===== src/rtl/lvds_pkg.sv =====
// Panel timing defaults and image geometry shared by the address generator, image RAM and LVDS packer.
// Also carries the control bundle that travels alongside RAM read data.
package lvds_pkg;

    localparam int DEF_H_ACTIVE = 1024;
    localparam int DEF_H_FP     = 24;
    localparam int DEF_H_SYNC   = 136;
    localparam int DEF_H_BP     = 160;
    localparam int DEF_V_ACTIVE = 768;
    localparam int DEF_V_FP     = 3;
    localparam int DEF_V_SYNC   = 6;
    localparam int DEF_V_BP     = 29;

    localparam int DEF_IMG_W    = 100;
    localparam int DEF_IMG_H    = 100;
    localparam int DEF_ADDR_W   = 16;
    localparam int PIX_W        = 6;

    typedef struct packed {
        logic hsync;
        logic vsync;
        logic de;
        logic img_valid;
        logic frame_start;
    } vid_ctl_t;

    // Blanking state with both syncs deasserted for the given sync polarity.
    function automatic vid_ctl_t ctl_idle(input logic sync_pol);
        vid_ctl_t c;
        c.hsync       = ~sync_pol;
        c.vsync       = ~sync_pol;
        c.de          = 1'b0;
        c.img_valid   = 1'b0;
        c.frame_start = 1'b0;
        return c;
    endfunction

endpackage


===== src/rtl/lvds_timing_cnt.sv =====
// Horizontal/vertical panel counters with raw hsync/vsync/de/frame-start decode.
// Latency: decode is combinational on the current count; no backpressure, free-running after reset.
// Backpressure: none, the panel clock never stalls.
module lvds_timing_cnt #(
    parameter int   H_ACTIVE = 1024,
    parameter int   H_FP     = 24,
    parameter int   H_SYNC   = 136,
    parameter int   H_BP     = 160,
    parameter int   V_ACTIVE = 768,
    parameter int   V_FP     = 3,
    parameter int   V_SYNC   = 6,
    parameter int   V_BP     = 29,
    parameter logic SYNC_POL = 1'b0,
    parameter int   HW       = 11,
    parameter int   VW       = 10
) (
    input  logic          clkq,
    input  logic          rst,
    output logic [HW-1:0] h_cnt,
    output logic [VW-1:0] v_cnt,
    output logic          frame_end,
    output logic          hs_raw,
    output logic          vs_raw,
    output logic          de_raw,
    output logic          fs_raw
);

    localparam logic [31:0] H_LAST   = 32'(H_ACTIVE + H_FP + H_SYNC + H_BP - 1);
    localparam logic [31:0] V_LAST   = 32'(V_ACTIVE + V_FP + V_SYNC + V_BP - 1);
    localparam logic [31:0] H_ACT    = 32'(H_ACTIVE);
    localparam logic [31:0] V_ACT    = 32'(V_ACTIVE);
    localparam logic [31:0] HS_START = 32'(H_ACTIVE + H_FP);
    localparam logic [31:0] HS_END   = 32'(H_ACTIVE + H_FP + H_SYNC);
    localparam logic [31:0] VS_START = 32'(V_ACTIVE + V_FP);
    localparam logic [31:0] VS_END   = 32'(V_ACTIVE + V_FP + V_SYNC);

    // Compares run in 32 bits so bounds equal to the total count cannot alias.
    logic [31:0] h32;
    logic [31:0] v32;
    logic        line_end;

    assign h32       = 32'(h_cnt);
    assign v32       = 32'(v_cnt);
    assign line_end  = (h32 == H_LAST);
    assign frame_end = line_end && (v32 == V_LAST);

    always_ff @(posedge clkq) begin
        if (rst) begin
            h_cnt <= '0;
            v_cnt <= '0;
        end else if (line_end) begin
            h_cnt <= '0;
            v_cnt <= frame_end ? '0 : v_cnt + 1'b1;
        end else begin
            h_cnt <= h_cnt + 1'b1;
        end
    end

    assign hs_raw = ((h32 >= HS_START) && (h32 < HS_END)) ? SYNC_POL : ~SYNC_POL;
    assign vs_raw = ((v32 >= VS_START) && (v32 < VS_END)) ? SYNC_POL : ~SYNC_POL;
    assign de_raw = (h32 < H_ACT) && (v32 < V_ACT);
    assign fs_raw = (h_cnt == '0) && (v_cnt == '0);

endmodule


===== src/rtl/lvds_img_addr_gen.sv =====
// Panel timing generator and row-major image RAM address sequencer for the LVDS path.
// Latency: addrX/en one clock after the counter position, sync/de/img_valid/frame_start two clocks (RAM aligned).
// Backpressure: none, free-running pixel clock.
module lvds_img_addr_gen
    import lvds_pkg::*;
#(
    parameter int   H_ACTIVE = DEF_H_ACTIVE,
    parameter int   H_FP     = DEF_H_FP,
    parameter int   H_SYNC   = DEF_H_SYNC,
    parameter int   H_BP     = DEF_H_BP,
    parameter int   V_ACTIVE = DEF_V_ACTIVE,
    parameter int   V_FP     = DEF_V_FP,
    parameter int   V_SYNC   = DEF_V_SYNC,
    parameter int   V_BP     = DEF_V_BP,
    parameter int   IMG_W    = DEF_IMG_W,
    parameter int   IMG_H    = DEF_IMG_H,
    parameter int   IMG_X0   = 0,
    parameter int   IMG_Y0   = 0,
    parameter int   ADDR_W   = DEF_ADDR_W,
    parameter logic SYNC_POL = 1'b0
) (
    input  logic              clkq,
    input  logic              rst,
    output logic [ADDR_W-1:0] addrX,
    output logic [1:0]        en,
    output logic              hsync,
    output logic              vsync,
    output logic              de,
    output logic              img_valid,
    output logic              frame_start
);

    localparam int H_TOTAL = H_ACTIVE + H_FP + H_SYNC + H_BP;
    localparam int V_TOTAL = V_ACTIVE + V_FP + V_SYNC + V_BP;
    localparam int HW      = (H_TOTAL > 1) ? $clog2(H_TOTAL) : 1;
    localparam int VW      = (V_TOTAL > 1) ? $clog2(V_TOTAL) : 1;

    localparam logic [31:0] WX_LO = 32'(IMG_X0);
    localparam logic [31:0] WX_HI = 32'(IMG_X0 + IMG_W);
    localparam logic [31:0] WY_LO = 32'(IMG_Y0);
    localparam logic [31:0] WY_HI = 32'(IMG_Y0 + IMG_H);

    if (IMG_X0 + IMG_W > H_ACTIVE) begin : g_err_x
        $error("lvds_img_addr_gen: image exceeds active width");
    end
    if (IMG_Y0 + IMG_H > V_ACTIVE) begin : g_err_y
        $error("lvds_img_addr_gen: image exceeds active height");
    end
    if (longint'(IMG_W) * longint'(IMG_H) > (longint'(1) << ADDR_W)) begin : g_err_a
        $error("lvds_img_addr_gen: image does not fit in ADDR_W address space");
    end

    logic [HW-1:0]     h_cnt;
    logic [VW-1:0]     v_cnt;
    logic              frame_end;
    logic              hs_raw;
    logic              vs_raw;
    logic              de_raw;
    logic              fs_raw;
    logic              win;
    logic [ADDR_W-1:0] pix_cnt;
    vid_ctl_t          ctl_raw;
    vid_ctl_t          ctl_s1;
    vid_ctl_t          ctl_s2;

    lvds_timing_cnt #(
        .H_ACTIVE (H_ACTIVE),
        .H_FP     (H_FP),
        .H_SYNC   (H_SYNC),
        .H_BP     (H_BP),
        .V_ACTIVE (V_ACTIVE),
        .V_FP     (V_FP),
        .V_SYNC   (V_SYNC),
        .V_BP     (V_BP),
        .SYNC_POL (SYNC_POL),
        .HW       (HW),
        .VW       (VW)
    ) u_timing (
        .clkq      (clkq),
        .rst       (rst),
        .h_cnt     (h_cnt),
        .v_cnt     (v_cnt),
        .frame_end (frame_end),
        .hs_raw    (hs_raw),
        .vs_raw    (vs_raw),
        .de_raw    (de_raw),
        .fs_raw    (fs_raw)
    );

    assign win = (32'(h_cnt) >= WX_LO) && (32'(h_cnt) < WX_HI) &&
                 (32'(v_cnt) >= WY_LO) && (32'(v_cnt) < WY_HI);

    // Row-major order means the read address is simply the count of in-window clocks this frame.
    always_ff @(posedge clkq) begin
        if (rst || frame_end) begin
            pix_cnt <= '0;
        end else if (win) begin
            pix_cnt <= pix_cnt + 1'b1;
        end
    end

    always_ff @(posedge clkq) begin
        if (rst) begin
            addrX <= '0;
            en    <= 2'b00;
        end else begin
            if (win) begin
                addrX <= pix_cnt;
            end
            en <= win ? 2'b01 : 2'b00;
        end
    end

    always_comb begin
        ctl_raw             = ctl_idle(SYNC_POL);
        ctl_raw.hsync       = hs_raw;
        ctl_raw.vsync       = vs_raw;
        ctl_raw.de          = de_raw;
        ctl_raw.img_valid   = win;
        ctl_raw.frame_start = fs_raw;
    end

    // Two stages: one for the address register, one for the RAM's registered read data.
    always_ff @(posedge clkq) begin
        if (rst) begin
            ctl_s1 <= ctl_idle(SYNC_POL);
            ctl_s2 <= ctl_idle(SYNC_POL);
        end else begin
            ctl_s1 <= ctl_raw;
            ctl_s2 <= ctl_s1;
        end
    end

    assign hsync       = ctl_s2.hsync;
    assign vsync       = ctl_s2.vsync;
    assign de          = ctl_s2.de;
    assign img_valid   = ctl_s2.img_valid;
    assign frame_start = ctl_s2.frame_start;

endmodule


===== config.mk =====
export PLATFORM = ihp-sg13g2
export DESIGN_NAME = lvds_img_addr_gen
export DESIGN_NICKNAME = d
export VERILOG_FILES = /design/src/rtl/lvds_pkg.sv /design/src/rtl/lvds_timing_cnt.sv /design/src/rtl/lvds_img_addr_gen.sv
export SDC_FILE = /design/constraint.sdc
export NUM_CORES = 1
export LEC_CHECK = 0
export ABC_AREA = 1
export BUFFER_PORTS_ARGS = -buffer_cell sg13g2_buf_2
export CORE_ASPECT_RATIO = 1.25
export CORE_MARGIN = 22
export CORE_UTILIZATION = 51
export DETAILED_ROUTE_END_ITERATION = 10
export GPL_TIMING_DRIVEN = 1
export PLACE_DENSITY = 0.72
export SLEW_MARGIN = 20
export SYNTH_ARGS = -nofsm -noshare
export SYNTH_HDL_FRONTEND = slang
export SYNTH_SLANG_ARGS = --single-unit

===== constraint.sdc =====
create_clock -name clkq -period 2.36 [get_ports clkq]
set_clock_uncertainty 0.1 [all_clocks]
set_input_delay 0.236 -clock clkq [delete_from_list [all_inputs] [get_ports clkq]]
set_output_delay 0.236 -clock clkq [all_outputs]
set_load 0.02 [all_outputs]

==> results of run 1 <==
[metrics by stage]
step                std cells  hold slack, ns  setup WS [ns]   util  power, W
finish                    447           0.160          0.814  0.621   0.00230
global route              447           0.168          0.629  0.621   0.00237
CTS                       447           0.162          0.787  0.621   0.00232
detailed placement        428           0.156          0.798  0.581   0.00152
global placement          428           0.150          0.842  0.581   0.00152
floorplan                 402           0.146           1.19      -   0.00151
[final cells by class]
cell class | count | area (um2) | share of cell area
Clock inverter | 1 | 5.44 | 0.000847
Tie cell | 64 | 464 | 0.0723
Clock buffer | 17 | 392 | 0.0610
Inverter | 50 | 279 | 0.0435
Timing Repair Buffer | 37 | 319 | 0.0497
Multi-Input combinational cell | 215 | 1880 | 0.292
Sequential cell | 63 | 3090 | 0.480
[layer usage]
| metal | track usage | vias to the layer above | routed length [um] |
|---|---|---|---|
| Metal2 | 0.158 | 952 | 4620 |
| Metal1 | - | 1294 | - |
| Metal3 | 0.0786 | 31 | 3230 |
| Metal5 | 0 | - | 0 |
| Metal4 | 0 | 0 | 136 |
[power by group through the flow]
stage	sequential (W)	combinational [W]	clock (W)
global placement	0.00147	0.0000490	0
finish	0.00146	0.0000518	0.000792
CTS	0.00146	0.0000511	0.000814
global route	0.00146	0.0000603	0.000855
detailed placement	0.00147	0.0000498	0
floorplan	0.00147	0.0000353	0
[cells by family (layout without fill, tap and decap cells)]
group / count (synthesis) / count (layout) / share of synthesized area
simple gates: 168 / 168 / 0.267
flops: 63 / 63 / 0.576
buf+inv: 60 / 105 / 0.0698
compound gates: 43 / 43 / 0.0735
xor+xnor: 4 / 4 / 0.0108
other cells: 2 / 64 / 0.00271
[path summary, 6_finish.rpt]
| check | from | endpoint | cells past startpoint |
|---|---|---|---|
| worst min-delay path | ctl_s1[0] | frame_start | 1 |
| worst max register to register | u_timing.h_cnt[7] | addrX[12] | 10 |
| worst max-delay path | u_timing.h_cnt[7] | addrX[12] | 10 |
| worst min register to register | ctl_s1[0] | frame_start | 1 |
[flip-flops by register name, indices dropped and copies added, names as in the netlist]
| signal | cells |
|---|---|
| addrX | 16 |
| ctl_s1 | 5 |
| de | 1 |
| frame_start | 1 |
| hsync | 1 |
| img_valid | 1 |
| pix_cnt | 16 |
| u_timing.h_cnt | 11 |
| u_timing.v_cnt | 10 |
| vsync | 1 |
[cell usage in the layout (no fill, tap or decap), types with 13 or more instances in the layout]
| cell | n |
|---|---|
| tiehi | 63 |
| buf_2 | 23 |
| nor3_1 | 36 |
| nor2_1 | 47 |
| a21oi_1 | 24 |
| dfrbpq_1 | 63 |
| buf_1 | 13 |
| inv_1 | 47 |
| nand3_1 | 13 |
| o21ai_1 | 18 |
| nand2_1 | 39 |
| buf_8 | 16 |
[timing repair]
action / CTS / global route
hold buffers: 1 / 0
hold endpoints to repair: 4 / 0
endpoints found under the setup margin: 0 / 0
[Yosys cell counts (2+ instances only)]
master	instances
nand3_1	13
nand2b_1	4
a21oi_1	24
inv_1	46
nand2_1	39
nor2_2	4
nor2b_1	6
nor2b_2	3
xnor2_1	3
nor4_1	2
dfrbpq_1	63
buf_1	6
inv_2	4
buf_2	3
o21ai_1	18
nand2_2	5
nand4_1	6
nor2_1	47
nor3_2	2
nor3_1	36
==> run metrics, run 1 <==
Vert. Die Dim=159 um; initial drt markers=107; number of max-fanout violations in the final report=1; maximum level of the CTS H-tree=4; crit path launch type=flip-flop; synthesis-to-layout area growth=20.0%; fraction of power consumed by sequential logic=0.633; reg2reg setup slack=0.81 ns; number of buffers on the longest clock path=2; count of boundary I/O pins=25; violations in the final reports=max-fanout violations; CTS resizes=0; area of the die=21500 um2; top cells by area in the synthesized netlist=dfrbpq_1, nor2_1, nor3_1; most frequent cell on the critical path=buf_1; cell with the largest stage delay on the worst path=dfrbpq_1; antenna-violating nets left=0; register area share after synthesis=0.576; clock latency on the worst-skew pair=0.33 ns; worst vdd rail ir drop=0.00372 V; Gate Count Post-Synth=340; share of the synthesized area in the top cell type=0.576; number of warnings reported in the yosys synthesis log=1; estimated wirelength of the detail-placed design=6.21 mm; count of endpoints failing hold in the final timing report=0; type of the most critical hold path=reg -> reg; setup total negative slack=0 ns; number of pins with negative max-slew slack in the final report=0; Netlist Area Pre-Place=5350 um2; antenna violations before repair=0; maximum net fanout on the critical path=8; post-synthesis area per instance=15.7 um2; vias per std cell=5.09; data required time at the worst endpoint=2.46 ns; part of the power in the clock network=0.344; highest cell delay on the worst timing path=0.21 ns; number of clock sinks seen by CTS=63; Fillers=554; fraction of layout cells with a size suffix above 1=0.130; Setup CP Type=reg -> reg; fraction of power spent switching nets=0.141; share of the clock period used by the worst path after layout=0.655; antenna diode count=0; final worst path period need=1.55 ns; total of flip-flops plus latches after synthesis=63; cell-by-cell listing of the critical path=nor2_1, nand2_1, nor2_1, nand3_1, buf_1, inv_2, buf_1, buf_1, o21ai_1, a21oi_1; leakage power figure=272 nW; commonest register cell after synthesis=dfrbpq_1; vias in the first global route=2297; post-place instance area=6010 um2; via count of the routed design=2277; CTS Root Cell=buf_4; remaining global-route overflow=0; number of maximum-capacitance violations=0; number of unique standard cell types used by synthesis=26; CP Capture Type=flip-flop; internal power component=0.00198 W; relative max-transition margin=0.891; chip width=136 um; number of nets in the finished design=450; Cell Pwr Density=358 nW/um2; number of tap cells inserted=0; Slew @ Worst Pin=0.273 ns; largest net degree at the start of global routing=17; total of endpoints with negative setup slack in the final report=0; CTS buffer count=17; post-CTS clock slew at the launch and capture registers of the worst setup and hold paths=0.03 ns; wire length of the first global-routing pass=13.4 mm; routability congestion estimate from global placement=0.486; run status=finished, violations left; port bufs=23; DRC viols=0; GR Util All Layers=0.0570; cell class contributing the biggest share of worst-path delay=buffers and inverters; NetSw=0.000324 W; aggregate routed wire length=7.99 mm; CTS tree=built; number of cell rows=30; CORE AREA=10300 um2; RSZ-0062 raised after global routing=no; initial cell density of the core=0.518; Wirelength per Cell=17.9 um; First-pass DRT Iterations=4; Logic pwr share=0.023; sum of buffers and inverters on the critical path=4; cell taking the most area after synthesis=dfrbpq_1; Max Fclk=647 MHz; post-CTS setup repair buffer count=0; post-route cell area=6430 um2; arrival time reported for the critical path endpoint=1.65 ns
No activity file was read; power rests on OpenSTA's default activity.
==> inputs of run 2 (changes only) <==
Settings changed: PLACE_DENSITY 0.72 to 0.75.
Clock period 2.36 ns to 1.3 ns, I/O delays scaled along.
==> run metrics, run 2 (synthesis results as in run 1) <==
share of the clock period used by the worst path after layout=0.967 (was 0.655); Vert. Die Dim=159 um (unchanged); number of maximum-capacitance violations=0 (unchanged); CTS tree=built (unchanged); data required time at the worst endpoint=1.41 ns (was 2.46 ns); most frequent standard cell in the layout excluding fill and tap cells=tiehi; sum of buffers and inverters on the critical path=3 (was 4); run status=finished, violations left (unchanged); crit path launch type=flip-flop (unchanged); antenna diode count=0 (unchanged); CORE AREA=10300 um2 (unchanged); non-filler instance count after layout=495 (was 447); cell class contributing the biggest share of worst-path delay=simple AND/OR/NAND/NOR gates (was buffers and inverters); vias per std cell=5.17 (was 5.09); number of max-fanout violations in the final report=1 (unchanged); largest net degree at the start of global routing=17 (unchanged); DRC viols=0 (unchanged); clock latency on the worst-skew pair=0.33 ns (about the same); Max Fclk=795 MHz (was 647 MHz); setup slack at placement=-0.0265 ns (was 0.798 ns); chip width=136 um (unchanged); CP Capture Type=flip-flop (unchanged); port bufs=23 (unchanged); end point of the critical path=pix_cnt[1] (was addrX[12]); number of buffers on the longest clock path=2 (unchanged); Slew @ Worst Pin=0.222 ns (was 0.273 ns); number of tap cells inserted=0 (unchanged); Hold Path Depth=1 (unchanged); remaining global-route overflow=0 (unchanged); commonest non-fill, non-tap cells in the layout=tiehi, dfrbpq_1, buf_1 (was dfrbpq_1, tiehi, inv_1, nor2_1, nand2_1); Setup CP Type=reg -> reg (unchanged); count of endpoints failing hold in the final timing report=0 (unchanged); cell with the largest stage delay on the worst path=dfrbpq_1 (unchanged); routability congestion estimate from global placement=0.477 (was 0.486); synthesis-to-layout area growth=30.8% (was 20.0%); initial drt markers=124 (was 107); number of cell rows=30 (unchanged); antenna-violating nets left=0 (unchanged); count of boundary I/O pins=25 (unchanged); type of the most critical hold path=reg -> reg (unchanged); via count of the routed design=2560 (was 2277); worst setup margin=0.0426 ns (was 0.814 ns); number of clock sinks seen by CTS=63 (unchanged); vias in the first global route=2452 (was 2297); violations in the final reports=max-fanout violations (unchanged); number of pins with negative max-slew slack in the final report=0 (unchanged); wire length of the first global-routing pass=14.4 mm (was 13.4 mm); cell count of the worst reg-to-reg path=9 (was 10); cell-by-cell listing of the critical path=buf_1, nand3_1, nor3_2, nand2_2, nor2_1, nor2_2, inv_2, buf_2, nor3_1 (was nor2_1, nand2_1, nor2_1, nand3_1, buf_1, inv_2, buf_1, buf_1, o21ai_1, a21oi_1); critical hold path startpoint=ctl_s1[2] (was ctl_s1[0]); highest cell delay on the worst timing path=0.19 ns (was 0.21 ns); Largest regs=addrX (16), pix_cnt (16), u_timing.h_cnt (11) (unchanged); GR Util All Layers=0.0607 (was 0.0570); total of endpoints with negative setup slack in the final report=0 (unchanged); estimated wirelength of the detail-placed design=6.75 mm (was 6.21 mm); relative max-transition margin=0.911 (was 0.891); reg2reg setup slack=0.04 ns (was 0.81 ns); RSZ-0062 raised after global routing=yes (was no); maximum level of the CTS H-tree=4 (unchanged); critical path startpoint=u_timing.h_cnt[8] (was u_timing.h_cnt[7]); maximum net fanout on the critical path=5 (was 8); CTS Root Cell=buf_4 (unchanged); First-pass DRT Iterations=4 (unchanged); initial cell density of the core=0.518 (unchanged); Wirelength per Cell=18.1 um (was 17.9 um); critical path depth=9 (was 10); leakage power figure=246 nW (was 272 nW); antenna violations before repair=0 (unchanged); startpoint of the lowest-slack register-to-register path=u_timing.h_cnt[8] (was u_timing.h_cnt[7]); number of nets in the finished design=498 (was 450); aggregate routed wire length=8.96 mm (was 7.99 mm); final worst path period need=1.26 ns (was 1.55 ns); post-CTS clock slew at the launch and capture registers of the worst setup and hold paths=0.03 ns (about the same); Cell Pwr Density=598 nW/um2 (was 358 nW/um2); placed insts=460 (was 428); arrival time reported for the critical path endpoint=1.37 ns (was 1.65 ns); CTS buffer count=17 (unchanged); capturing point of the worst reg2reg path=pix_cnt[1] (was addrX[12]); worst vdd rail ir drop=0.00307 V (was 0.00372 V); area of the die=21500 um2 (unchanged); fraction of layout cells with a size suffix above 1=0.218 (was 0.130)
## run 2: cell count changes in the layout (fill, tap and decap cells not counted), sizes merged
cell  before  now
buf       53  101
## run 2: cell type report
cell class | count | area (um2)
clock buffer | 17 | 392
clock inverter | 1 | 5.44
fill | 515 | 3340
inverter | 50 | 287
multi-input combinational | 215 | 1990
sequential | 63 | 3110
tie | 64 | 464
timing repair buffer | 85 | 758
## run 2: how the worst min path moves through the flow
stage                             end  slack (ns)
after floorplan                    de        0.15
final                              de        0.16
after global placement             de        0.15
after global routing      frame_start        0.17
after detailed placement  frame_start        0.15
after CTS                          de        0.16
## run 2: metal layers
metal / part of all wire / global-route usage / wire length, um / up-vias
Metal5: 0 / 0 / 0 / -
Metal2: 0.59 / 0.172 / 5270 / 1102
Metal4: 0.034 / 0 / 309 / 0
Metal1: - / - / - / 1394
Metal3: 0.38 / 0.0801 / 3380 / 64
## run 2: what timing repair did
action	4_1_cts	5_1_grt
setup buffers	3	13
hold endpoints to repair	1	0
pin swaps	3	16
hold buffers	1	0
gates resized for setup	4	42
endpoints found under the setup margin	21	41
## run 2: report_power, final
part	internal, W	switching [W]
Clock	0.000927	0.000506
Combinational	0.0000357	0.0000741
Sequential	0.00264	0.0000104
## run 2: metrics by stage
stage          total power, W  hold WS, ns  instance area [um2]  utilization  setup TNS (ns)
6_report              0.00419        0.160                 7010        0.677               0
3_5_place_dp          0.00277        0.153                 6300        0.609          -0.116
4_1_cts               0.00422        0.161                 6750        0.653        -0.00510
2_1_floorplan         0.00274        0.146                 5800            -               0
5_1_grt               0.00432        0.170                 7010        0.677          -0.321
3_3_place_gp          0.00277        0.149                 6300        0.609         -0.0142
==> inputs of run 3 (changes only) <==
Settings changed: PLACE_DENSITY 0.75 to 0.81.
==> run metrics, run 3 (synthesis results as in run 1) <==
antenna violations before repair=0 (unchanged); First-pass DRT Iterations=4 (unchanged); vias per std cell=5.24 (was 5.17); Largest regs=addrX (16), pix_cnt (16), u_timing.h_cnt (11) (unchanged); routability congestion estimate from global placement=0.487 (was 0.477); Hold Path Depth=1 (unchanged); via count of the routed design=2637 (was 2560); Slew @ Worst Pin=0.282 ns (was 0.222 ns); post-place instance area=6300 um2 (about the same); share of the clock period used by the worst path after layout=1.03 (was 0.967); relative max-transition margin=0.888 (was 0.911); CP Capture Type=flip-flop (unchanged); routed wl Metal3=3.48 mm (was 3.38 mm); RSZ-0062 raised after global routing=yes (unchanged); estimated wirelength of the detail-placed design=6.74 mm (was 6.75 mm); antenna-violating nets left=0 (unchanged); count of boundary I/O pins=25 (unchanged); count of endpoints failing hold in the final timing report=0 (unchanged); type of the most critical hold path=reg -> reg (unchanged); leakage power figure=247 nW (was 246 nW); CTS buffer count=17 (unchanged); total routed wire length on the Metal2 layer=5.50 mm (was 5.27 mm); worst setup margin=-0.0327 ns (was 0.0426 ns); cell with the largest stage delay on the worst path=dfrbpq_2 (was dfrbpq_1); aggregate routed wire length=9.68 mm (was 8.96 mm); run status=finished, violations left (unchanged); antenna diode count=0 (unchanged); cell class contributing the biggest share of worst-path delay=simple AND/OR/NAND/NOR gates (unchanged); Setup CP Type=reg -> reg (unchanged); largest net degree at the start of global routing=17 (unchanged); data required time at the worst endpoint=1.38 ns (was 1.41 ns); number of max-fanout violations in the final report=1 (unchanged); Wirelength per Cell=19.2 um (was 18.1 um); sum of buffers and inverters on the critical path=3 (unchanged); Final Hold Slack=0.162 ns (was 0.160 ns); highest cell delay on the worst timing path=0.19 ns (about the same); number of nets in the finished design=506 (was 498); CORE AREA=10300 um2 (unchanged); maximum level of the CTS H-tree=4 (unchanged); post-CTS clock slew at the launch and capture registers of the worst setup and hold paths=0.03 ns (about the same); Vert. Die Dim=159 um (unchanged); post-route cell area=7190 um2 (was 7010 um2); area of the die=21500 um2 (unchanged); number of pins with negative max-slew slack in the final report=0 (unchanged); CTS Root Cell=buf_4 (unchanged); CTS tree=built (unchanged); Cell Pwr Density=584 nW/um2 (was 598 nW/um2); remaining global-route overflow=0 (unchanged); final worst path period need=1.33 ns (was 1.26 ns); fraction of layout cells with a size suffix above 1=0.256 (was 0.218); worst vdd rail ir drop=0.00385 V (was 0.00307 V); most frequent standard cell in the layout excluding fill and tap cells=tiehi (unchanged); number of buffers on the longest clock path=2 (unchanged); number of cell rows=30 (unchanged); cell-by-cell listing of the critical path=nor2_2, nand2_2, nor2_2, nand3_1, buf_4, buf_8, buf_1, nor3_1, nor2_1, nor3_1 (was buf_1, nand3_1, nor3_2, nand2_2, nor2_1, nor2_2, inv_2, buf_2, nor3_1); cell count of the worst reg-to-reg path=10 (was 9); GR Util All Layers=0.0600 (was 0.0607); number of maximum-capacitance violations=0 (unchanged); crit path launch type=flip-flop (unchanged); clock latency on the worst-skew pair=0.33 ns (about the same); DRC viols=0 (unchanged); violations in the final reports=max-fanout violations, negative setup slack (was max-fanout violations); maximum net fanout on the critical path=6 (was 5); number of tap cells inserted=0 (unchanged); chip width=136 um (unchanged); synthesis-to-layout area growth=34.2% (was 30.8%); commonest non-fill, non-tap cells in the layout=tiehi, dfrbpq_1, buf_1 (unchanged); Max Fclk=750 MHz (was 795 MHz); initial drt markers=199 (was 124); routed length on Metal4=698 um (was 309 um); arrival time reported for the critical path endpoint=1.41 ns (was 1.37 ns); initial cell density of the core=0.518 (unchanged); wire length of the first global-routing pass=14.4 mm (unchanged); vias in the first global route=2498 (was 2452); number of clock sinks seen by CTS=63 (unchanged); critical path depth=10 (was 9); total of endpoints with negative setup slack in the final report=1 (was 0); port bufs=23 (unchanged)
## run 3: cell types whose count changed in the layout (fill, tap and decap cells not counted), moves of 3 or more
cell,delta
buf_1,-3
buf_2,+8
buf_8,+3
nor2_1,-4
nor2_2,+4
nor3_1,-3
nor3_2,+3
## run 3: where the power goes
group | switching (W) | total (W) | internal, W
combinational | 0.0000761 | 0.000114 | 0.0000384
sequential | 0.00000961 | 0.00265 | 0.00264
clock | 0.000505 | 0.00143 | 0.000926
## run 3: final cells by class
| class | count | area (um2) |
|---|---|---|
| Tie cell | 64 | 464 |
| Sequential cell | 63 | 3100 |
| Fill cell | 469 | 3160 |
| Clock inverter | 1 | 5.44 |
| Inverter | 50 | 290 |
| Multi-Input combinational cell | 215 | 2050 |
| Clock buffer | 17 | 392 |
| Timing Repair Buffer | 93 | 880 |
## run 3: stage by stage
step,power [W],worst slack (ns),setup TNS [ns],cells,utilization
floorplan,0.00274,0.128,0,402,-
global placement,0.00277,0.0130,0,458,0.609
detailed placement,0.00277,-0.0403,-0.120,458,0.609
CTS,0.00421,0.00663,0,484,0.656
global route,0.00432,-0.0979,-0.829,503,0.695
finish,0.00419,-0.0327,-0.0327,503,0.695
## run 3: repair_timing
| action | CTS | global route |
|---|---|---|
| hold buffers | 1 | 0 |
| pin swaps | 5 | 20 |
| setup endpoints to repair | 14 | 51 |
| setup buffers | 7 | 19 |
| resized for setup | 4 | 63 |
| hold endpoints to repair | 5 | 0 |
## run 3: routing by layer
metal | GRT usage | vias up | part of all wire
Metal1 | - | 1402 | -
Metal2 | 0.163 | 1133 | 0.57
Metal3 | 0.0825 | 102 | 0.36
Metal4 | 0.00386 | 0 | 0.072
Metal5 | 0 | - | 0
## run 3: worst register-to-register path: stages (launching register included)
cell and delay [ns]:
dfrbpq_2 0.19, nor2_2 0.08, nand2_2 0.06, nor2_2 0.06, nand3_1 0.09, buf_4 0.11, buf_8 0.09, buf_1 0.07
nor3_1 0.14, nor2_1 0.08, nor3_1 0.14
## run 3: path summary, 6_finish.rpt
kind | from | endpoint | slack [ns]
setup / recovery | u_timing.h_cnt[9] | pix_cnt[3] | -0.03
hold / removal | ctl_s1[0] | frame_start | 0.16
setup reg to reg | u_timing.h_cnt[9] | pix_cnt[3] | -0.03
hold reg to reg | ctl_s1[0] | frame_start | 0.16
